This run uses the ASAP7 PDK with modified .lib files. The gates' delay, capacitance and power values were changed, so the results differ from those of the original ASAP7. The other PDK files (.lef, .gds, wire RC) are unchanged.

**config.mk**
```make
export PLATFORM = asap7
export DESIGN_NAME = uart_rx_cfg
export DESIGN_NICKNAME = d
export VERILOG_FILES = /design/src/rtl/uart_pkg.sv /design/src/rtl/uart_rx_fifo.sv /design/src/rtl/uart_rx_cfg.sv
export SDC_FILE = /design/constraint.sdc
export NUM_CORES = 1
export LEC_CHECK = 0
export BC_NLDM_LIB_FILES = /design/modified/asap7sc7p5t_AO_RVT_FF_nldm_211120.lib /design/modified/asap7sc7p5t_INVBUF_RVT_FF_nldm_220122.lib /design/modified/asap7sc7p5t_OA_RVT_FF_nldm_211120.lib /design/modified/asap7sc7p5t_SIMPLE_RVT_FF_nldm_211120.lib /design/modified/asap7sc7p5t_SEQ_RVT_FF_nldm_220123.lib
export BUFFER_PORTS_ARGS = -buffer_cell BUFx4_ASAP7_75t_R
export CAP_MARGIN = 20
export CORE_MARGIN = 1.5
export CORE_UTILIZATION = 55
export CORNER = BC
export DETAILED_ROUTE_END_ITERATION = 10
export PLACE_DENSITY = 0.72
export SLEW_MARGIN = 20
export SYNTH_ARGS = -nofsm -noshare
export SYNTH_HDL_FRONTEND = slang
export SYNTH_SLANG_ARGS = --single-unit
```
**constraint.sdc**
```tcl
# times in ps, capacitances in fF
create_clock -name clk16x -period 170 [get_ports clk16x]
set_input_delay 8.5 -clock clk16x [delete_from_list [all_inputs] [get_ports clk16x]]
set_output_delay 8.5 -clock clk16x [all_outputs]
set_load 1 [all_outputs]
```
**src/rtl/uart_pkg.sv**
```systemverilog
// Shared types and constants for the 16x-oversampled UART receive path.
package uart_pkg;

  localparam logic [1:0] PAR_NONE = 2'b00;
  localparam logic [1:0] PAR_EVEN = 2'b01;
  localparam logic [1:0] PAR_ODD  = 2'b10;

  typedef enum logic [2:0] {
    IDLE,
    START,
    DATA,
    PARITY,
    STOP
  } rx_state_t;

  localparam int DATA_W        = 8;
  localparam int ENTRY_W       = 11;
  localparam int TICKS_PER_BIT = 16;
  localparam int SAMPLE_MID    = 8;

  typedef struct packed {
    logic              brk;
    logic              ferr;
    logic              perr;
    logic [DATA_W-1:0] data;
  } rx_entry_t;

  function automatic logic maj3(input logic a, input logic b, input logic c);
    return (a & b) | (a & c) | (b & c);
  endfunction

endpackage

```
**src/rtl/uart_rx_fifo.sv**
```systemverilog
// Synchronous show-ahead FIFO; the head word is visible whenever not empty.
module uart_rx_fifo #(
  parameter int WIDTH = 11,
  parameter int DEPTH = 8
) (
  input  logic             clk16x,
  input  logic             clrn,
  input  logic             push,
  input  logic [WIDTH-1:0] push_data,
  input  logic             pop,
  output logic [WIDTH-1:0] pop_data,
  output logic             full,
  output logic             empty,
  output logic             overrun_drop
);

  localparam int AW = $clog2(DEPTH);

  logic [WIDTH-1:0] mem [DEPTH];
  logic [AW:0]      wr_ptr;
  logic [AW:0]      rd_ptr;
  logic             pop_ok;
  logic             wr_ok;

  // Extra pointer MSB separates the full and empty cases when the indices match.
  assign empty        = (wr_ptr == rd_ptr);
  assign full         = (wr_ptr[AW] != rd_ptr[AW]) && (wr_ptr[AW-1:0] == rd_ptr[AW-1:0]);
  assign pop_ok       = pop && !empty;
  assign wr_ok        = push && (!full || pop_ok);
  assign overrun_drop = push && full && !pop_ok;
  assign pop_data     = empty ? '0 : mem[rd_ptr[AW-1:0]];

  always_ff @(posedge clk16x or negedge clrn) begin
    if (!clrn) begin
      wr_ptr <= '0;
      rd_ptr <= '0;
    end else begin
      if (wr_ok)  wr_ptr <= wr_ptr + 1'b1;
      if (pop_ok) rd_ptr <= rd_ptr + 1'b1;
    end
  end

  always_ff @(posedge clk16x) begin
    if (wr_ok) mem[wr_ptr[AW-1:0]] <= push_data;
  end

endmodule

```
**src/rtl/uart_rx_cfg.sv**
```systemverilog
// UART receiver at 16x baud: line synchroniser, centred 3-sample majority voting,
// per-frame latched format, and an RX FIFO carrying per-entry error flags.
module uart_rx_cfg #(
  parameter int FIFO_DEPTH  = 8,
  parameter int SYNC_STAGES = 2
) (
  input  logic       clk16x,
  input  logic       clrn,
  input  logic       rxd,
  input  logic [1:0] cfg_bits,
  input  logic [1:0] cfg_parity,
  input  logic       cfg_stop2,
  input  logic       rd_en,
  output logic [7:0] rd_data,
  output logic       rd_perr,
  output logic       rd_ferr,
  output logic       rd_brk,
  output logic       rx_valid,
  output logic       overrun,
  input  logic       clr_err,
  output logic       busy
);
  import uart_pkg::*;

  localparam int            TW      = $clog2(TICKS_PER_BIT);
  localparam logic [TW-1:0] T_EARLY = TW'(SAMPLE_MID - 1);
  localparam logic [TW-1:0] T_MID   = TW'(SAMPLE_MID);
  localparam logic [TW-1:0] T_LATE  = TW'(SAMPLE_MID + 1);

  logic [SYNC_STAGES-1:0] sync_q;
  logic                   rxd_s;
  logic                   prev_s;
  logic                   start_edge;

  rx_state_t         state;
  logic [TW-1:0]     tick;
  logic              s_early, s_mid;
  logic [2:0]        bit_cnt;
  logic [1:0]        bits_l, par_l;
  logic              stop2_l, stop_idx;
  logic [DATA_W-1:0] shift;
  logic              par_acc, ferr_acc, brk_acc;

  logic              decide, bit_val, par_en, last_stop, push;
  logic [1:0]        rjust;
  rx_entry_t         push_entry, head;
  logic [ENTRY_W-1:0] fifo_dout;
  logic              fifo_full, fifo_empty, fifo_drop;

  always_ff @(posedge clk16x or negedge clrn) begin
    if (!clrn) begin
      sync_q <= '1;
      prev_s <= 1'b1;
    end else begin
      sync_q <= {sync_q[SYNC_STAGES-2:0], rxd};
      prev_s <= rxd_s;
    end
  end

  assign rxd_s      = sync_q[SYNC_STAGES-1];
  assign start_edge = !rxd_s && prev_s;

  // tick reads k mod 16 at edge D+k, so the voter window lands on ticks 7..9.
  assign decide    = (state != IDLE) && (tick == T_LATE);
  assign bit_val   = maj3(s_early, s_mid, rxd_s);
  assign par_en    = (par_l == PAR_EVEN) || (par_l == PAR_ODD);
  assign last_stop = (state == STOP) && (!stop2_l || stop_idx);
  assign push      = decide && last_stop;
  assign rjust     = 2'd3 - bits_l;

  always_comb begin
    push_entry      = '0;
    push_entry.data = shift >> rjust;
    push_entry.ferr = ferr_acc | ~bit_val;
    push_entry.brk  = stop_idx ? brk_acc : (brk_acc & ~bit_val);
    case (par_l)
      PAR_EVEN: push_entry.perr = par_acc;
      PAR_ODD:  push_entry.perr = ~par_acc;
      default:  push_entry.perr = 1'b0;
    endcase
  end

  always_ff @(posedge clk16x or negedge clrn) begin
    if (!clrn) begin
      state    <= IDLE;
      tick     <= '0;
      s_early  <= 1'b1;
      s_mid    <= 1'b1;
      bit_cnt  <= '0;
      bits_l   <= '0;
      par_l    <= PAR_NONE;
      stop2_l  <= 1'b0;
      stop_idx <= 1'b0;
      shift    <= '0;
      par_acc  <= 1'b0;
      ferr_acc <= 1'b0;
      brk_acc  <= 1'b0;
    end else begin
      case (state)
        IDLE: begin
          if (start_edge) begin
            state    <= START;
            tick     <= TW'(1);
            bits_l   <= cfg_bits;
            par_l    <= cfg_parity;
            stop2_l  <= cfg_stop2;
            stop_idx <= 1'b0;
            bit_cnt  <= '0;
            shift    <= '0;
            par_acc  <= 1'b0;
            ferr_acc <= 1'b0;
            brk_acc  <= 1'b1;
          end
        end
        default: begin
          tick <= tick + TW'(1);
          if (tick == T_EARLY) s_early <= rxd_s;
          if (tick == T_MID)   s_mid   <= rxd_s;
          if (decide) begin
            case (state)
              START: state <= bit_val ? IDLE : DATA;
              DATA: begin
                shift   <= {bit_val, shift[DATA_W-1:1]};
                par_acc <= par_acc ^ bit_val;
                brk_acc <= brk_acc & ~bit_val;
                bit_cnt <= bit_cnt + 3'd1;
                // Last data bit index is 4 + cfg_bits.
                if (bit_cnt == {1'b1, bits_l}) state <= par_en ? PARITY : STOP;
              end
              PARITY: begin
                par_acc <= par_acc ^ bit_val;
                brk_acc <= brk_acc & ~bit_val;
                state   <= STOP;
              end
              STOP: begin
                if (last_stop) begin
                  state <= IDLE;
                end else begin
                  stop_idx <= 1'b1;
                  ferr_acc <= ~bit_val;
                  brk_acc  <= brk_acc & ~bit_val;
                end
              end
              default: state <= IDLE;
            endcase
          end
        end
      endcase
    end
  end

  uart_rx_fifo #(
    .WIDTH (ENTRY_W),
    .DEPTH (FIFO_DEPTH)
  ) u_fifo (
    .clk16x       (clk16x),
    .clrn         (clrn),
    .push         (push),
    .push_data    (push_entry),
    .pop          (rd_en),
    .pop_data     (fifo_dout),
    .full         (fifo_full),
    .empty        (fifo_empty),
    .overrun_drop (fifo_drop)
  );

  // A drop on the same cycle as clr_err must leave the flag set.
  always_ff @(posedge clk16x or negedge clrn) begin
    if (!clrn)                        overrun <= 1'b0;
    else if (fifo_drop && fifo_full)  overrun <= 1'b1;
    else if (clr_err)                 overrun <= 1'b0;
  end

  assign head     = rx_entry_t'(fifo_dout);
  assign rd_data  = head.data;
  assign rd_perr  = head.perr;
  assign rd_ferr  = head.ferr;
  assign rd_brk   = head.brk;
  assign rx_valid = !fifo_empty;
  assign busy     = (state != IDLE);

endmodule

```
**asap7_excerpts/config.mk**
```make
# From asap7/config.mk (excerpt)
# The design's config.mk overrides what is set with ?=.
export DONT_USE_CELLS          = *x1p*_ASAP7* *xp*_ASAP7*
export DONT_USE_CELLS          += SDF* ICG*
export IO_PLACER_H             ?= M4
export IO_PLACER_V             ?= M5
export MIN_ROUTING_LAYER       ?= M2
export MIN_CLK_ROUTING_LAYER   ?= M4
export MAX_ROUTING_LAYER       ?= M7
```
**asap7_excerpts/tech.lef**
```lef
# From asap7/lef/asap7_tech_1x_201209.lef (excerpt)
LAYER M2
  TYPE ROUTING ;
  DIRECTION HORIZONTAL ;
  WIDTH 0.018 ;
  PITCH 0.045 0.036 ;
END M2
LAYER M3
  TYPE ROUTING ;
  DIRECTION VERTICAL ;
  PITCH 0.036 ;
  WIDTH 0.018 ;
END M3
LAYER M4
  TYPE ROUTING ;
  DIRECTION HORIZONTAL ;
  PITCH 0.048 ;
  WIDTH 0.024 ;
END M4
LAYER M5
  TYPE ROUTING ;
  DIRECTION VERTICAL ;
  PITCH 0.048 ;
  WIDTH 0.024 ;
END M5
LAYER M6
  TYPE ROUTING ;
  DIRECTION HORIZONTAL ;
  PITCH 0.064 ;
  WIDTH 0.032 ;
END M6
LAYER M7
  TYPE ROUTING ;
  DIRECTION VERTICAL ;
  PITCH 0.064 ;
  WIDTH 0.032 ;
  TYPE ROUTING ;
  DIRECTION VERTICAL ;
END M7
# From asap7/lef/asap7sc7p5t_28_R_1x_220121a.lef (excerpt)
SITE asap7sc7p5t
  CLASS CORE ;
  SIZE 0.054 BY 0.270 ;
END asap7sc7p5t
```
**asap7_excerpts/setRC.tcl**
```tcl
# From asap7/setRC.tcl (excerpt)
# kohm/um and fF/um, for estimates until the routed wires are extracted.
set_layer_rc -layer M2 -resistance 4.62311E-02 -capacitance 1.84542E-01
set_layer_rc -layer M3 -resistance 3.63251E-02 -capacitance 1.53955E-01
set_layer_rc -layer M4 -resistance 2.03083E-02 -capacitance 1.89434E-01
set_layer_rc -layer M5 -resistance 1.93005E-02 -capacitance 1.71593E-01
set_layer_rc -layer M6 -resistance 1.18619E-02 -capacitance 1.76146E-01
set_layer_rc -layer M7 -resistance 1.25311E-02 -capacitance 1.47030E-01
set_wire_rc -signal -resistance 3.23151E-02 -capacitance 1.73323E-01
set_wire_rc -clock -resistance 5.13971E-02 -capacitance 1.44549E-01
```
**asap7_excerpts/modified/cells.lib**
```liberty
/* modified .lib: these are not the original PDK's values */
/* An excerpt, not the whole library; the values are the modified ones that the flow read. Cells:
   for some kinds of gate, the type with the most instances after synthesis (run 1). It also covers
   part of the worst setup path after synthesis (run 1). Delay tables are given for some arcs of
   that path, cut to the rows and columns near its slews and loads. Of an arc's conditions, only
   those that set its delay on the path are kept. The other tables are samples, cut to their first
   index points. All files have the units and conditions of the first. Everything else is left out.
   */
/* /design/modified/asap7sc7p5t_AO_RVT_FF_nldm_211120.lib (modified) */
library (asap7sc7p5t_AO_RVT_FF_nldm_211120) {
  delay_model : table_lookup;
  capacitive_load_unit (1,ff);
  leakage_power_unit : "1pW";
  time_unit : "1ps";
  voltage_unit : "1V";
  input_threshold_pct_fall : 50;
  input_threshold_pct_rise : 50;
  nom_voltage : 0.77;
  output_threshold_pct_fall : 50;
  output_threshold_pct_rise : 50;
  slew_lower_threshold_pct_fall : 10;
  slew_lower_threshold_pct_rise : 10;
  slew_upper_threshold_pct_fall : 90;
  slew_upper_threshold_pct_rise : 90;
  lu_table_template (delay_template_7x7_x1) {
    variable_1 : input_net_transition;
    variable_2 : total_output_net_capacitance;
  }
  cell (AO21x1_ASAP7_75t_R) {
    area : 0.08748;
    leakage_power () {
      value : 88.5763;
    }
    pin (Y) {
      direction : output;
      function : "(A1 * A2) + (B)";
      max_capacitance : 46.08;
      timing () {
        related_pin : "A1";
        timing_sense : positive_unate;
        timing_type : combinational;
        cell_rise (delay_template_7x7_x1) {
          index_1 ("5, 10, 20");
          index_2 ("0.72, 1.44");
          values ( \
            "10.4597, 12.3893", \
            "11.2044, 13.1372", \
            "12.4375, 14.4056" \
          );
        }
      }
    }
    pin (A1) {
      direction : input;
      capacitance : 0.496006;
      rise_capacitance : 0.496006;
      fall_capacitance : 0.489278;
    }
    pin (A2) {
      direction : input;
      capacitance : 0.507338;
      rise_capacitance : 0.507338;
      fall_capacitance : 0.507201;
    }
    pin (B) {
      direction : input;
      capacitance : 0.50757;
      rise_capacitance : 0.501454;
      fall_capacitance : 0.50757;
    }
  }
}
/* /design/modified/asap7sc7p5t_INVBUF_RVT_FF_nldm_220122.lib (modified) */
library (asap7sc7p5t_INVBUF_RVT_FF_nldm_211120) {
  lu_table_template (delay_template_7x7_x1) {
    variable_1 : input_net_transition;
    variable_2 : total_output_net_capacitance;
  }
  cell (BUFx2_ASAP7_75t_R) {
    area : 0.0729;
    leakage_power () {
      value : 123.51;
    }
    pin (Y) {
      direction : output;
      function : "A";
      max_capacitance : 92.16;
    }
    pin (A) {
      direction : input;
      capacitance : 0.432782;
      rise_capacitance : 0.432782;
      fall_capacitance : 0.43253;
    }
  }
  cell (BUFx6f_ASAP7_75t_R) {
    area : 0.1458;
    pin (Y) {
      direction : output;
      function : "A";
      max_capacitance : 184.32;
      timing () {
        related_pin : "A";
        timing_sense : positive_unate;
        timing_type : combinational;
        cell_fall (delay_template_7x7_x1) {
          index_1 ("5, 10, 20");
          index_2 ("2.88, 5.76, 11.52");
          values ( \
            "8.04685, 9.17217, 11.0633", \
            "9.22192, 10.339, 12.244", \
            "11.344, 12.4784, 14.3485" \
          );
        }
      }
    }
    pin (A) {
      direction : input;
      capacitance : 0.99987;
      rise_capacitance : 0.99987;
      fall_capacitance : 0.997215;
    }
  }
  cell (INVx1_ASAP7_75t_R) {
    area : 0.04374;
    leakage_power () {
      value : 28.3761;
    }
    pin (Y) {
      direction : output;
      function : "!A";
      max_capacitance : 46.08;
      timing () {
        related_pin : "A";
        timing_sense : negative_unate;
        timing_type : combinational;
        cell_rise (delay_template_7x7_x1) {
          index_1 ("5, 10");
          index_2 ("0.72, 1.44, 2.88");
          values ( \
            "3.55216, 4.90282, 7.54763", \
            "4.56302, 6.05296, 8.68586" \
          );
        }
      }
    }
    pin (A) {
      direction : input;
      capacitance : 0.676879;
      rise_capacitance : 0.676841;
      fall_capacitance : 0.676879;
    }
  }
}
/* /design/modified/asap7sc7p5t_OA_RVT_FF_nldm_211120.lib (modified) */
library (asap7sc7p5t_OA_RVT_FF_nldm_211120) {
  lu_table_template (delay_template_7x7_x1) {
    variable_1 : input_net_transition;
    variable_2 : total_output_net_capacitance;
  }
  power_lut_template (power_template_7x7_x1) {
    variable_1 : input_transition_time;
    variable_2 : total_output_net_capacitance;
  }
  cell (OA21x2_ASAP7_75t_R) {
    area : 0.10206;
    leakage_power () {
      value : 156.279;
    }
    pin (Y) {
      direction : output;
      function : "(A1 * B) + (A2 * B)";
      max_capacitance : 92.16;
      timing () {
        related_pin : "B";
        timing_sense : positive_unate;
        timing_type : combinational;
        when : "(A1 * !A2)";
        cell_rise (delay_template_7x7_x1) {
          index_1 ("5, 10");
          index_2 ("1.44, 2.88");
          values ( \
            "9.57015, 11.0752", \
            "10.1118, 11.6159" \
          );
        }
      }
      internal_power () {
        related_pin : "B";
        when : "(!A1 * A2)";
        rise_power (power_template_7x7_x1) {
          index_1 ("5, 10, 20");
          index_2 ("1.44, 2.88");
          values ( \
            "0.207834, 0.217452", \
            "0.202186, 0.211166", \
            "0.197634, 0.20406" \
          );
        }
      }
    }
    pin (A1) {
      direction : input;
      capacitance : 0.451401;
      rise_capacitance : 0.445388;
      fall_capacitance : 0.451401;
    }
    pin (A2) {
      direction : input;
      capacitance : 0.473398;
      rise_capacitance : 0.473398;
      fall_capacitance : 0.473347;
    }
    pin (B) {
      direction : input;
      capacitance : 0.464514;
      rise_capacitance : 0.464514;
      fall_capacitance : 0.459354;
    }
  }
}
/* /design/modified/asap7sc7p5t_SIMPLE_RVT_FF_nldm_211120.lib (modified) */
library (asap7sc7p5t_SIMPLE_RVT_FF_nldm_250407) {
  lu_table_template (delay_template_7x7) {
    variable_1 : input_net_transition;
    variable_2 : total_output_net_capacitance;
  }
  power_lut_template (power_template_7x7) {
    variable_1 : input_transition_time;
    variable_2 : total_output_net_capacitance;
  }
  cell (AND3x1_ASAP7_75t_R) {
    area : 0.08748;
    cell_leakage_power : 55.4548;
    leakage_power () {
      value : 55.4548;
    }
    pin (Y) {
      direction : output;
      function : "(A * B * C)";
      max_capacitance : 46.08;
      timing () {
        related_pin : "C";
        timing_sense : positive_unate;
        timing_type : combinational;
        cell_fall (delay_template_7x7) {
          index_1 ("5, 10");
          index_2 ("0.72, 1.44");
          values ( \
            "7.88083, 9.22882", \
            "9.04086, 10.3871" \
          );
        }
      }
    }
    pin (A) {
      direction : input;
      capacitance : 0.574923;
      rise_capacitance : 0.574131;
      fall_capacitance : 0.574923;
    }
    pin (B) {
      direction : input;
      capacitance : 0.538953;
      rise_capacitance : 0.538953;
      fall_capacitance : 0.529123;
    }
    pin (C) {
      direction : input;
      capacitance : 0.567967;
      rise_capacitance : 0.567967;
      fall_capacitance : 0.557461;
    }
  }
  cell (NAND2x1_ASAP7_75t_R) {
    area : 0.08748;
    cell_leakage_power : 54.0369;
    leakage_power () {
      value : 54.0369;
    }
    pin (Y) {
      direction : output;
      function : "(!A) + (!B)";
      max_capacitance : 46.08;
      timing () {
        related_pin : "B";
        timing_sense : negative_unate;
        timing_type : combinational;
        cell_rise (delay_template_7x7) {
          index_1 ("5, 10, 20");
          index_2 ("0.72, 1.44, 2.88");
          values ( \
            "5.48206, 7.31464, 10.8039", \
            "6.86741, 8.72642, 12.2234", \
            "8.84066, 11.2992, 15.193" \
          );
        }
      }
      internal_power () {
        related_pin : "B";
        rise_power (power_template_7x7) {
          index_1 ("5, 10");
          index_2 ("0.72, 1.44, 2.88");
          values ( \
            "0.297841, 0.325636, 0.351069", \
            "0.271648, 0.295764, 0.323814" \
          );
        }
      }
    }
    pin (A) {
      direction : input;
      capacitance : 1.11135;
      rise_capacitance : 1.11135;
      fall_capacitance : 1.07667;
    }
    pin (B) {
      direction : input;
      capacitance : 1.11297;
      rise_capacitance : 1.11131;
      fall_capacitance : 1.11297;
    }
  }
  cell (NOR2x1_ASAP7_75t_R) {
    area : 0.08748;
    cell_leakage_power : 31.6523;
    leakage_power () {
      value : 31.6523;
    }
    pin (Y) {
      direction : output;
      function : "(!A * !B)";
      max_capacitance : 46.08;
      timing () {
        related_pin : "A";
        timing_sense : negative_unate;
        timing_type : combinational;
        cell_rise (delay_template_7x7) {
          index_1 ("5, 10, 20");
          index_2 ("0.72, 1.44, 2.88");
          values ( \
            "5.28561, 6.75721, 9.63547", \
            "6.23502, 7.75359, 10.6463", \
            "7.45817, 9.26872, 12.4829" \
          );
        }
      }
    }
    pin (A) {
      direction : input;
      capacitance : 1.01318;
      rise_capacitance : 0.979058;
      fall_capacitance : 1.01318;
    }
    pin (B) {
      direction : input;
      capacitance : 1.0269;
      rise_capacitance : 1.0269;
      fall_capacitance : 1.02507;
    }
  }
  cell (OR3x1_ASAP7_75t_R) {
    area : 0.08748;
    cell_leakage_power : 91.7364;
    leakage_power () {
      value : 91.7364;
    }
    pin (Y) {
      direction : output;
      function : "(A) + (B) + (C)";
      max_capacitance : 46.08;
    }
    pin (A) {
      direction : input;
      capacitance : 0.444513;
      rise_capacitance : 0.444513;
      fall_capacitance : 0.443678;
    }
    pin (B) {
      direction : input;
      capacitance : 0.416967;
      rise_capacitance : 0.408993;
      fall_capacitance : 0.416967;
    }
    pin (C) {
      direction : input;
      capacitance : 0.439462;
      rise_capacitance : 0.430551;
      fall_capacitance : 0.439462;
    }
  }
  cell (OR5x1_ASAP7_75t_R) {
    area : 0.11664;
    pin (Y) {
      direction : output;
      function : "(A) + (B) + (C) + (D) + (E)";
      max_capacitance : 46.08;
      timing () {
        related_pin : "B";
        timing_sense : positive_unate;
        timing_type : combinational;
        cell_fall (delay_template_7x7) {
          index_1 ("5, 10");
          index_2 ("0.72, 1.44, 2.88");
          values ( \
            "16.019, 17.863, 20.8468", \
            "16.5737, 18.4125, 21.4018" \
          );
        }
      }
    }
    pin (A) {
      direction : input;
      capacitance : 0.385791;
      rise_capacitance : 0.385791;
      fall_capacitance : 0.384496;
    }
    pin (B) {
      direction : input;
      capacitance : 0.355285;
      rise_capacitance : 0.347537;
      fall_capacitance : 0.355285;
    }
    pin (C) {
      direction : input;
      capacitance : 0.353922;
      rise_capacitance : 0.345798;
      fall_capacitance : 0.353922;
    }
    pin (D) {
      direction : input;
      capacitance : 0.354198;
      rise_capacitance : 0.345443;
      fall_capacitance : 0.354198;
    }
    pin (E) {
      direction : input;
      capacitance : 0.381921;
      rise_capacitance : 0.372609;
      fall_capacitance : 0.381921;
    }
  }
  cell (TIEHIx1_ASAP7_75t_R) {
    area : 0.04374;
    cell_leakage_power : 0.830252;
    leakage_power () {
      value : 0.830252;
    }
    pin (H) {
      direction : output;
      function : "1";
    }
  }
  cell (XNOR2x2_ASAP7_75t_R) {
    area : 0.16038;
    cell_leakage_power : 185.238;
    leakage_power () {
      value : 185.238;
    }
    pin (Y) {
      direction : output;
      function : "(A * B) + (!A * !B)";
      max_capacitance : 92.16;
      timing () {
        related_pin : "A";
        timing_sense : non_unate;
        timing_type : combinational;
        cell_rise (delay_template_7x7) {
          index_1 ("5, 10, 20");
          index_2 ("1.44, 2.88");
          values ( \
            "11.1971, 12.4215", \
            "11.821, 13.0483", \
            "12.913, 14.1387" \
          );
        }
      }
    }
    pin (A) {
      direction : input;
      capacitance : 1.03895;
      rise_capacitance : 1.0328;
      fall_capacitance : 1.03895;
    }
    pin (B) {
      direction : input;
      capacitance : 0.973766;
      rise_capacitance : 0.973766;
      fall_capacitance : 0.881488;
    }
  }
}
/* /design/modified/asap7sc7p5t_SEQ_RVT_FF_nldm_220123.lib (modified) */
library (asap7sc7p5t_SEQ_RVT_FF_nldm_220123) {
  lu_table_template (delay_template_7x7) {
    variable_1 : input_net_transition;
    variable_2 : total_output_net_capacitance;
  }
  power_lut_template (passive_power_template_7x1) {
    variable_1 : input_transition_time;
  }
  cell (DFFASRHQNx1_ASAP7_75t_R) {
    area : 0.37908;
    pin (QN) {
      direction : output;
      function : "IQN";
      max_capacitance : 46.08;
      timing () {
        related_pin : "CLK";
        timing_sense : non_unate;
        timing_type : rising_edge;
        cell_fall (delay_template_7x7) {
          index_1 ("5, 10");
          index_2 ("0.72, 1.44, 2.88");
          values ( \
            "32.8702, 36.3966, 42.0809", \
            "34.2491, 37.7801, 43.465" \
          );
        }
      }
    }
    pin (CLK) {
      direction : input;
      capacitance : 0.457868;
      rise_capacitance : 0.457868;
      fall_capacitance : 0.457692;
    }
    pin (D) {
      direction : input;
      capacitance : 0.56732;
      rise_capacitance : 0.56732;
      fall_capacitance : 0.564665;
    }
    pin (RESETN) {
      direction : input;
      capacitance : 0.730647;
      rise_capacitance : 0.730647;
      fall_capacitance : 0.728276;
    }
    pin (SETN) {
      direction : input;
      capacitance : 1.05966;
      rise_capacitance : 1.05752;
      fall_capacitance : 1.05966;
    }
    ff (IQN,IQNN) {
      clear : "!SETN";
      clocked_on : "CLK";
      next_state : "!D";
      preset : "!RESETN";
    }
  }
  cell (DFFHQNx1_ASAP7_75t_R) {
    area : 0.2916;
    leakage_power () {
      value : 192.893;
    }
    pin (QN) {
      direction : output;
      function : "IQN";
      max_capacitance : 46.08;
    }
    pin (CLK) {
      direction : input;
      capacitance : 0.475029;
      rise_capacitance : 0.470879;
      fall_capacitance : 0.475029;
      internal_power () {
        when : "(!D * !QN)";
        fall_power (passive_power_template_7x1) {
          index_1 ("5, 10, 20");
          values ( \
            "0.70804, 0.702325, 0.697238" \
          );
        }
      }
    }
    pin (D) {
      direction : input;
      capacitance : 0.565429;
      rise_capacitance : 0.565429;
      fall_capacitance : 0.563523;
    }
    ff (IQN,IQNN) {
      clocked_on : "CLK";
      next_state : "!D";
    }
  }
}
```
# results with the modified .lib
# The excerpt's cells in the synthesized netlist (run 1)
# lib_cell n area_um2
set synth_cells_by_type {}
lappend synth_cells_by_type {NAND2x1 151 13.209}
lappend synth_cells_by_type {OA21x2 101 10.308}
lappend synth_cells_by_type {DFFHQNx1 88 25.661}
lappend synth_cells_by_type {INVx1 78 3.412}
lappend synth_cells_by_type {BUFx2 48 3.499}
lappend synth_cells_by_type {DFFASRHQNx1 41 15.542}
lappend synth_cells_by_type {OR3x1 29 2.537}
lappend synth_cells_by_type {AO21x1 25 2.187}
lappend synth_cells_by_type {AND3x1 18 1.575}
lappend synth_cells_by_type {OR5x1 13 1.516}
lappend synth_cells_by_type {BUFx6f 11 1.604}
lappend synth_cells_by_type {XNOR2x2 8 1.283}
lappend synth_cells_by_type {NOR2x1 4 0.350}
lappend synth_cells_by_type {TIEHIx1 1 0.044}
lappend synth_cells_by_type {{types not in the excerpt (18)} 120 15.090}
lappend synth_cells_by_type {{all cells} 736 97.817}

# Slew, load and delay along the worst setup path after synthesis (run 1)
# OpenSTA, ideal clock, no wires.
dict set report synth_launch {
  path_kind {register -> register}
  launch_clk_at_ps 0.0
}
# lib_cell pins edges in_slew_ps load_cap_fF arc_delay_ps
set synth_path_arcs {}
lappend synth_path_arcs {DFFASRHQNx1 {CLK -> QN} {rise -> fall} 0.0 1.00 32.8}
lappend synth_path_arcs {BUFx6f {A -> Y} {fall -> fall} 14.6 5.95 11.4}
lappend synth_path_arcs {AND3x1 {C -> Y} {fall -> fall} 6.0 1.00 8.6}
lappend synth_path_arcs {BUFx6f {A -> Y} {fall -> fall} 5.1 7.40 9.7}
lappend synth_path_arcs {OR5x1 {E -> Y} {fall -> fall} 6.7 1.52 20.4}
lappend synth_path_arcs {BUFx6f {A -> Y} {fall -> fall} 9.1 4.46 9.6}
lappend synth_path_arcs {OR5x1 {B -> Y} {fall -> fall} 5.0 1.00 16.7}
lappend synth_path_arcs {BUFx6f {A -> Y} {fall -> fall} 7.5 8.63 10.7}
lappend synth_path_arcs {BUFx12f {A -> Y} {fall -> fall} 7.4 5.88 9.0}
lappend synth_path_arcs {NAND2x1 {B -> Y} {fall -> rise} 4.5 0.46 4.7}
lappend synth_path_arcs {OA21x2 {B -> Y} {rise -> rise} 9.8 0.57 9.2}
dict set report synth_path_end {
  arrival_time_ps 143.0
  required_time_ps 156.7
  setup_slack_ps 13.8
}

# results with the modified .lib
==> impl_metrics.env, run 1 <==
export IMPL_syn_area_sq_um=97.8
export IMPL_viasPerCell=7.19
export IMPL_slew_headroom=0.723
export IMPL_finalHoldViolCount=0
export IMPL_top_usage_layer="M2"
export IMPL_layoutNonFillerInstCount=925
export IMPL_drive_gt1_frac=0.386
export IMPL_cts_made_buffers=17
export IMPL_tightest_slew_ps=88.7
export IMPL_rsz0062_at_grt="true"
export IMPL_drtPass1Iterations=3
export IMPL_report_final_slew_viol_count=0
export IMPL_portBuffers=23
export IMPL_seqPwrFrac=0.248
export IMPL_finalCriticalPeriod_ps=169
export IMPL_start_util=0.568
export IMPL_r2r_slack_ps=9
export IMPL_cts_tree="built"
export IMPL_swShare=0.282
export IMPL_syn_to_final_growth_pct=13.4
export IMPL_synth_cell_types=32
export IMPL_placedCellCount=852
export IMPL_cp_end_kind="output port"
export IMPL_m4_usage=0.0195
export IMPL_num_vias=6653
export IMPL_ys_flop_type="DFFHQNx1"
export IMPL_peakVddDrop_v=0.0153
export IMPL_drt_iter0_drc=161
export IMPL_yosysSeqAreaShare=0.421
export IMPL_outcome="completed"
export IMPL_ys_warn_count=1
export IMPL_cp_arrival_ps=161
export IMPL_synth_top_area_frac=0.262
export IMPL_setup_viol=0
export IMPL_power_density_mw_per_mm2=50200
export IMPL_synth_seq_cells=129
export IMPL_path_class="reg -> out"
export IMPL_grt_pass1_wl_um=2830
export IMPL_routedWlPerCell_um=1.94
export IMPL_fp_row_count=48
export IMPL_fin_nets=827
export IMPL_cts_root_buffer="BUFx4"
export IMPL_yosysMostFrequentCell="NAND2x1"
export IMPL_ant_nets=0
export IMPL_clockBufferDepth=2
export IMPL_die_height_um=16.3
export IMPL_overflow=0
export IMPL_required_ps=162
export IMPL_dpl_hpwl_um=1140
export IMPL_m3_usage=0.173
export IMPL_p_int_uw=4000
export IMPL_synth_top_cell_by_area="DFFHQNx1"
export IMPL_fp_dieW_um=16.3
export IMPL_cts_clk_slew_worst_paths_ps=8
export IMPL_finalHoldWorstSlack_ps=2.48
export IMPL_worstHoldPathType="in -> async"
export IMPL_grt_pass1_vias=5920
export IMPL_netlist_top_cells_area="DFFHQNx1 26%, DFFASRHQNx1 16%, NAND2x1 14%"
export IMPL_max_clock_freq_ghz=5.91
export IMPL_combPwrFrac=0.460
export IMPL_switchingPower_uw=1570
export IMPL_power_leakage_uw=0.0872
export IMPL_cap_violations=0
export IMPL_diodes=0
export IMPL_grt_usage=0.0816
export IMPL_synthCells=736
export IMPL_dieArea_sq_um=267
export IMPL_totalWireLength_um=1800
export IMPL_clkPwrFrac=0.293
export IMPL_async_flop_share=0.318
export IMPL_globalplace_congestion=0.532
export IMPL_grt_max_degree=46
export IMPL_drc=0
export IMPL_io_pins=24
export IMPL_htree_levels=4
export IMPL_synthTopCellsByCount="151 x NAND2x1, 101 x OA21x2, 88 x DFFHQNx1"
export IMPL_finClkSkew_ps=3.45
export IMPL_design_core_area_sq_um=172
export IMPL_critPathMaxFanout=45
export IMPL_syn_mean_instance_area_sq_um=0.133
export IMPL_clk_latency_ps=38
export IMPL_start_kind="register"
export IMPL_min_period_over_period=0.996
export IMPL_grtUsagem2=0.181
export IMPL_clock_sinks=129
[kinds of logic after synthesis]
logic type,share of synthesized area
flops,0.421
other cells,0.000447
compound gates,0.215
buf+inv,0.112
simple gates,0.227
xor+xnor,0.0246
[area by class of cell]
type / instances / area (sq um)
timing repair buffer: 92 / 9.42
clock inverter: 4 / 0.248
tie: 41 / 1.79
fill: 873 / 61.2
sequential: 129 / 41.2
clock buffer: 27 / 5.26
multi-input combinational: 457 / 46.7
tap: 96 / 2.80
inverter: 79 / 3.56
[final timing paths]
| path | startpoint | end | cells after the start |
|---|---|---|---|
| worst max-delay path | u_fifo.rd_ptr[0] | rd_data[7] | 7 |
| worst min-delay path | clrn | tick[0] | 3 |
| worst max register to register | u_fifo.rd_ptr[0] | u_fifo.wr_ptr[3] | 7 |
| worst min register to register | sync_q[0] | sync_q[1] | 1 |
| max in group asynchronous | clrn | s_mid | 3 |
| min in group clk16x | cfg_parity[0] | par_l[0] | 5 |
[worst max-delay path, stage by stage, from the launching register on]
cell,delay [ps]
DFFASRHQNx1,33
BUFx3,12
BUFx6f,16
NAND2x1,6
OA211x2,16
OR3x1,11
AND3x1,8
BUFx4,12
[power groups by stage]
| stage | clock, uW | combinational (uW) | sequential, uW |
|---|---|---|---|
| after global placement | 0 | 2130 | 1400 |
| after detailed placement | 0 | 2150 | 1400 |
| after floorplan | 0 | 1770 | 1360 |
| after CTS | 1640 | 2230 | 1380 |
| after global routing | 1680 | 2650 | 1390 |
| final | 1630 | 2560 | 1380 |
[routing by layer]
| layer | routed length, um | vias up |
|---|---|---|
| M4 | 147 | 37 |
| M7 | 0 | - |
| M3 | 941 | 353 |
| M1 | - | 2575 |
| M2 | 676 | 3688 |
| M5 | 30 | 0 |
| M6 | 0 | 0 |
[metrics by stage]
step / power (uW) / setup TNS (ps) / instance area [sq um] / worst slack, ps / util
after CTS: 5250 / -6.77 / 108 / -1.57 / 0.626
after global placement: 3520 / 0 / 100 / 18.0 / 0.581
after detailed placement: 3550 / 0 / 100 / 15.6 / 0.581
after global routing: 5720 / -28.6 / 111 / -4.56 / 0.645
final: 5570 / 0 / 111 / 0.667 / 0.645
after floorplan: 3130 / 0 / 99.6 / 13.8 / -
[repair_timing]
item | CTS | global route
setup buffers | 1 | 12
gates resized for setup | 10 | 35
cloned | 1 | 3
endpoints found under the hold margin | 52 | 0
pin swaps | 0 | 19
hold buffers | 25 | 0
endpoints found under the setup margin | 11 | 11
[layout by cell type (no fill, tap or decap), types with 4 or more instances in the layout]
cell / instances
AND2x2: 8
AND3x1: 18
AND4x1: 8
AND5x1: 5
AO21x1: 25
AO32x1: 7
BUFx10: 16
BUFx2: 26
BUFx3: 27
BUFx4: 23
BUFx4f: 6
BUFx6f: 14
DFFASRHQNx1: 41
DFFHQNx1: 88
INVx1: 77
NAND2x1: 134
NAND2x2: 17
NOR2x1: 4
OA211x2: 46
OA21x2: 101
OAI21x1: 10
OR2x2: 5
OR3x1: 29
OR5x1: 13
TIEHIx1: 41
XNOR2x2: 8
XOR2x2: 7
[flip-flops by register name, summed over array words and instances (netlist names)]
signal,flops
par_acc,1
tick,4
ferr_acc,1
shift,8
sync_q,2
stop2_l,1
state,3
bits_l,2
s_mid,1
s_early,1
u_fifo.rd_ptr,4
prev_s,1
stop_idx,1
u_fifo.mem,88
par_l,2
overrun,1
u_fifo.wr_ptr,4
bit_cnt,3
brk_acc,1
No activity file was read; power rests on OpenSTA's default activity.
==> inputs of run 2 (changes only) <==
--- a/config.mk
+++ b/config.mk
@@ -6,13 +6,13 @@
 export NUM_CORES = 1
 export LEC_CHECK = 0
 export BC_NLDM_LIB_FILES = /design/modified/asap7sc7p5t_AO_RVT_FF_nldm_211120.lib /design/modified/asap7sc7p5t_INVBUF_RVT_FF_nldm_220122.lib /design/modified/asap7sc7p5t_OA_RVT_FF_nldm_211120.lib /design/modified/asap7sc7p5t_SIMPLE_RVT_FF_nldm_211120.lib /design/modified/asap7sc7p5t_SEQ_RVT_FF_nldm_220123.lib
-export BUFFER_PORTS_ARGS = -buffer_cell BUFx4_ASAP7_75t_R
 export CAP_MARGIN = 20
 export CORE_MARGIN = 1.5
 export CORE_UTILIZATION = 55
 export CORNER = BC
 export DETAILED_ROUTE_END_ITERATION = 10
-export PLACE_DENSITY = 0.72
+export DONT_BUFFER_PORTS = 1
+export PLACE_DENSITY = 0.71
 export SLEW_MARGIN = 20
 export SYNTH_ARGS = -nofsm -noshare
 export SYNTH_HDL_FRONTEND = slang
# results with the modified .lib
==> run 2 against run 1 <==
Effect of this change:
- worst setup slack better by 1.7 ps
- clock skew hardly changed
- cell count is 1.5% lower
- critical path type unchanged
- critical endpoint is now rd_data[6]
==> impl_metrics.env, run 2 (synthesis gave the netlist of run 1 again) <==
export IMPL_outcome="completed"
export IMPL_setup_tns_ps=0
export IMPL_globalplace_congestion=0.539
export IMPL_design_core_area_sq_um=172
export IMPL_crit_chain="BUFx3, BUFx10, NAND2x1, OA211x2, OR3x1, AND3x1"
export IMPL_grt_pass1_wl_um=2850
export IMPL_dpl_hpwl_um=1110
export IMPL_tightest_slew_ps=77.7
export IMPL_htree_levels=4
export IMPL_grt_pass1_vias=6036
export IMPL_overflow=0
export IMPL_cts_root_buffer="BUFx4"
export IMPL_placedCellCount=827
export IMPL_syn_to_final_growth_pct=10.0
export IMPL_m4_length_um=127
export IMPL_cts_tree="built"
export IMPL_whs_path_depth=5
export IMPL_slew_headroom=0.757
export IMPL_worstHoldPathType="in -> reg"
export IMPL_clk_latency_ps=39
export IMPL_diodes=0
export IMPL_fin_nets=812
export IMPL_finClkSkew_ps=3.49
export IMPL_drt_iter0_drc=208
export IMPL_peakVddDrop_v=0.0176
export IMPL_num_vias=6597
export IMPL_layout_commonest_cell="NAND2x1"
export IMPL_drtPass1Iterations=4
export IMPL_report_final_slew_viol_count=0
export IMPL_fill_cells=900
export IMPL_fp_dieW_um=16.3
export IMPL_power_leakage_uw=0.0828
export IMPL_totalWireLength_um=1810
export IMPL_routedWlPerCell_um=1.99
export IMPL_dpl_cell_area_sq_um=97.4
export IMPL_cts_clk_slew_worst_paths_ps=8
export IMPL_drive_gt1_frac=0.362
export IMPL_critPathMaxFanout=45
export IMPL_io_pins=24
export IMPL_largest_register_ff_count=88
export IMPL_start_kind="register"
export IMPL_design_area_sq_um=108
export IMPL_clock_sinks=129
export IMPL_wl_m2_um=696
export IMPL_reg2reg_depth=6
export IMPL_slowest_stage="DFFASRHQNx1"
export IMPL_grt_max_degree=91
export IMPL_portBuffers=0
export IMPL_min_period_over_period=0.986
export IMPL_postLayoutCoreUtil=0.625
export IMPL_cp_end_kind="output port"
export IMPL_finalHoldViolCount=0
export IMPL_ant_nets=0
export IMPL_cap_violations=0
export IMPL_final_cell_mix="145 x NAND2x1, 101 x OA21x2, 88 x DFFHQNx1"
export IMPL_setup_viol=0
export IMPL_clockBufferDepth=2
export IMPL_required_ps=162
export IMPL_slowest_delay_ps=42
export IMPL_dieArea_sq_um=267
export IMPL_viasPerCell=7.24
export IMPL_layoutNonFillerInstCount=911
export IMPL_power_density_mw_per_mm2=47400
export IMPL_max_clock_freq_ghz=5.96
export IMPL_die_height_um=16.3
export IMPL_wl_m3_um=953
export IMPL_path_class="reg -> out"
export IMPL_finalCriticalPeriod_ps=168
export IMPL_fp_row_count=48
export IMPL_grt_usage=0.0820
export IMPL_start_util=0.568
export IMPL_drc=0
export IMPL_cp_arrival_ps=159
export IMPL_cts_made_buffers=17
-- run 2: changes by cell type in the layout (fill, tap and decap cells not counted), moves of 5 or more --
cell / previous run / this run
BUFx3: 27 / 22
BUFx6f: 14 / 6
BUFx2: 26 / 45
BUFx4: 23 / 3
NAND2x1: 134 / 145
NAND2x2: 17 / 6
BUFx4f: 6 / 1
-- run 2: routing by layer --
layer  vias to the layer above  global-route usage  part of all wire
M2                        3725               0.180              0.38
M4                          43              0.0267             0.070
M3                         283               0.171              0.53
M5                           0              0.0194             0.018
M6                           0                   0                 0
M1                        2546                   -                 -
M7                           -                   0                 0
-- run 2: critical path: cells and delay by family, from the launching register on --
family | cells | cell delay (ps)
flip-flops | 1 | 42
buffers and inverters | 2 | 25
AND/OR/NAND/NOR | 3 | 29
AO/OA/AOI/OAI | 1 | 16
-- run 2: power by group --
| part | internal, uW | switching [uW] |
|---|---|---|
| logic | 1150 | 983 |
| clock network | 1150 | 436 |
| registers | 1260 | 127 |
-- run 2: cell type report --
type / instances / area [sq um] / area share
tap: 96 / 2.80 / 0.0260
inverter: 79 / 3.53 / 0.0328
timing repair buffer: 77 / 6.93 / 0.0644
clock inverter: 9 / 0.612 / 0.00569
multi-input combinational: 457 / 46.0 / 0.427
tie: 41 / 1.79 / 0.0167
clock buffer: 23 / 4.80 / 0.0446
sequential: 129 / 41.2 / 0.383
-- run 2: what timing repair did --
action,in CTS,in global routing
setup endpoints to repair,11,11
hold buffers,43,2
resized for setup,3,11
hold endpoints to repair,52,2
setup buffers,1,3
gates cloned,0,3
pin swaps,0,3
-- run 2: worst paths after layout --
kind	slack (ps)	to	from
worst min register to register	27	sync_q[1]	sync_q[0]
worst max-delay path	2	rd_data[6]	u_fifo.rd_ptr[0]
worst min-delay path	3	u_fifo.rd_ptr[3]	rd_en
worst max register to register	6	bit_cnt[0]	state[1]
min in group asynchronous	4	prev_s	clrn
max in group asynchronous	132	u_fifo.rd_ptr[0]	clrn
-- run 2: per-stage QoR --
stage	hold slack [ps]	total power (uW)	worst slack, ps
finish	3.48	5110	2.34
global route	1.77	5260	-4.78
CTS	0.206	4980	1.37
detailed placement	-6.04	3300	12.2
global placement	-4.41	3280	14.4
floorplan	-14.7	3130	13.8
==> inputs of run 3 (changes only) <==
--- a/config.mk
+++ b/config.mk
@@ -7,12 +7,14 @@
 export LEC_CHECK = 0
 export BC_NLDM_LIB_FILES = /design/modified/asap7sc7p5t_AO_RVT_FF_nldm_211120.lib /design/modified/asap7sc7p5t_INVBUF_RVT_FF_nldm_220122.lib /design/modified/asap7sc7p5t_OA_RVT_FF_nldm_211120.lib /design/modified/asap7sc7p5t_SIMPLE_RVT_FF_nldm_211120.lib /design/modified/asap7sc7p5t_SEQ_RVT_FF_nldm_220123.lib
 export CAP_MARGIN = 20
+export CORE_ASPECT_RATIO = 1.75
 export CORE_MARGIN = 1.5
 export CORE_UTILIZATION = 55
 export CORNER = BC
 export DETAILED_ROUTE_END_ITERATION = 10
 export DONT_BUFFER_PORTS = 1
 export PLACE_DENSITY = 0.71
+export REMOVE_ABC_BUFFERS = 1
 export SLEW_MARGIN = 20
 export SYNTH_ARGS = -nofsm -noshare
 export SYNTH_HDL_FRONTEND = slang
# results with the modified .lib
==> run 3 against run 2 <==
Effect of this change:
- clock-buffer cell count shrank 4
- sequential power about the same
- fmax grew 1.5%
- critical path type is now reg -> reg
==> impl_metrics.env, run 3 (synthesis gave the netlist of run 1 again) <==
export IMPL_outcome="completed"
export IMPL_power_leakage_uw=0.0833
export IMPL_holdPathEnd="u_fifo.rd_ptr[0]"
export IMPL_cp_arrival_ps=193
export IMPL_m3_usage=0.199
export IMPL_grtUsagem2=0.160
export IMPL_grt_max_degree=37
export IMPL_fp_row_count=64
export IMPL_peakVddDrop_v=0.0148
export IMPL_routedWlPerCell_um=1.97
export IMPL_fp_dieW_um=13.1
export IMPL_required_ps=198
export IMPL_num_vias=6539
export IMPL_clock_sinks=129
export IMPL_diodes=0
export IMPL_r2r_end="u_fifo.mem[4][0]"
export IMPL_grt_pass1_wl_um=2920
export IMPL_top_usage_layer="M3"
export IMPL_tightest_slew_ps=85.2
export IMPL_cap_violations=0
export IMPL_crit_chain="BUFx3, BUFx3, XNOR2x2, AND5x1, OR5x1, BUFx6f, NAND2x1, OA21x2"
export IMPL_cts_root_buffer="BUFx4"
export IMPL_max_clock_freq_ghz=6.05
export IMPL_totalWireLength_um=1860
export IMPL_fin_nets=814
export IMPL_final_cell_mix="151 x NAND2x1, 101 x OA21x2, 88 x DFFHQNx1"
export IMPL_path_class="reg -> reg"
export IMPL_drtPass1Iterations=4
export IMPL_fill_cells=907
export IMPL_clk_latency_ps=38
export IMPL_design_core_area_sq_um=174
export IMPL_start_kind="register"
export IMPL_grt_pass1_vias=6120
export IMPL_min_delay_start="rd_en"
export IMPL_ant_nets=0
export IMPL_timing_rr_start="u_fifo.rd_ptr[0]"
export IMPL_cts_made_buffers=17
export IMPL_die_height_um=20.6
export IMPL_report_final_slew_viol_count=0
export IMPL_finalHoldViolCount=0
export IMPL_layout_commonest_cell="NAND2x1"
export IMPL_reg2reg_depth=8
export IMPL_start_util=0.564
export IMPL_io_pins=24
export IMPL_grt_usage=0.0843
export IMPL_dpl_cell_area_sq_um=98.7
export IMPL_crit_path_frequent_cell="BUFx3"
export IMPL_finClkSkew_ps=2.99
export IMPL_cts_clk_slew_worst_paths_ps=7
export IMPL_power_density_mw_per_mm2=46300
export IMPL_htree_levels=4
export IMPL_dpl_hpwl_um=1200
export IMPL_syn_to_final_growth_pct=11.0
export IMPL_drt_iter0_drc=149
export IMPL_cp_end_kind="register"
export IMPL_portBuffers=0
export IMPL_globalplace_congestion=0.563
export IMPL_power_total_uw=5030
export IMPL_viasPerCell=6.93
export IMPL_drive_gt1_frac=0.355
export IMPL_dieArea_sq_um=270
export IMPL_slowest_stage="DFFASRHQNx1"
export IMPL_drc=0
export IMPL_critPathMaxFanout=22
export IMPL_whs_path_depth=6
export IMPL_min_period_over_period=0.972
export IMPL_r2r_slack_ps=5
export IMPL_clockBufferDepth=2
export IMPL_cts_tree="built"
export IMPL_overflow=0
export IMPL_setup_tns_ps=0
export IMPL_design_area_sq_um=109
export IMPL_slew_headroom=0.734
export IMPL_finalCriticalPeriod_ps=165
export IMPL_slowest_delay_ps=40
export IMPL_m4_usage=0.0212
export IMPL_worstHoldPathType="in -> reg"
export IMPL_setup_viol=0
export IMPL_largest_register_ff_count=88
## run 3: changes by cell type in the layout (fill, tap and decap cells not counted), moves of 2 or more
cell     change
NAND2x1      +6
NAND2x2      -6
INVx5        +5
BUFx3        -4
BUFx12f      +2
BUFx6f       +2
BUFx8        -2
INVx2        -2
## run 3: cell type report
type                       count  area (sq um)  share of cell area
clock buffer                  19          4.04              0.0372
clock inverter                12         0.991             0.00913
inverter                      79          3.54              0.0326
multi-input combinational    457          45.6               0.420
sequential                   129          41.2               0.380
tap                          128          3.73              0.0344
tie                           41          1.79              0.0165
timing repair buffer          79          7.60              0.0700
## run 3: how the worst max path moves through the flow
stage | startpoint | endpoint | slack, ps | depth (start not counted)
4_1_cts | u_fifo.rd_ptr[0] | rd_data[6] | 0.4 | 6
6_report | u_fifo.rd_ptr[0] | u_fifo.mem[4][0] | 5 | 8
3_3_place_gp | state[2] | u_fifo.mem[6][0] | 21 | 6
2_1_floorplan | u_fifo.rd_ptr[0] | u_fifo.mem[7][0] | -164 | 5
5_1_grt | u_fifo.rd_ptr[0] | rd_data[5] | -0.4 | 6
3_5_place_dp | state[0] | u_fifo.mem[2][0] | 20 | 6
## run 3: layer usage
| layer | up-vias | routed length (um) | part of all wire |
|---|---|---|---|
| M3 | 311 | 1070 | 0.58 |
| M5 | 0 | 41 | 0.022 |
| M4 | 40 | 123 | 0.066 |
| M1 | 2549 | - | - |
| M2 | 3639 | 620 | 0.33 |
| M7 | - | 0 | 0 |
| M6 | 0 | 0 | 0 |
## run 3: repair_timing
action,4_1_cts,5_1_grt
endpoints found under the hold margin,52,0
pin swaps,0,0
gates resized for setup,7,8
gates cloned,2,3
setup buffers,2,1
setup endpoints to repair,11,11
hold buffers,45,0
## run 3: stage by stage
step | hold slack, ps | setup WS (ps) | cells | util
6_report | 4.12 | 4.74 | 944 | 0.625
5_1_grt | 1.63 | -0.422 | 944 | 0.625
4_1_cts | 0.647 | 0.419 | 940 | 0.621
3_5_place_dp | -5.62 | 19.8 | 860 | 0.569
3_3_place_gp | -5.40 | 21.2 | 860 | 0.569
2_1_floorplan | -14.7 | -164 | 706 | -
## run 3: where the power goes
| group | leakage (uW) | internal [uW] | switching (uW) |
|---|---|---|---|
| Clock | 0.00615 | 1010 | 462 |
| Combinational | 0.0527 | 1200 | 987 |
| Sequential | 0.0244 | 1260 | 117 |
| Total | 0.0833 | 3460 | 1570 |
## run 3: critical path, delay by kind of cell, from the launching register on
family	cells	cell delay (ps)
compound gates	1	9
xor+xnor	1	13
buf+inv	3	30
flops	1	40
simple gates	3	51
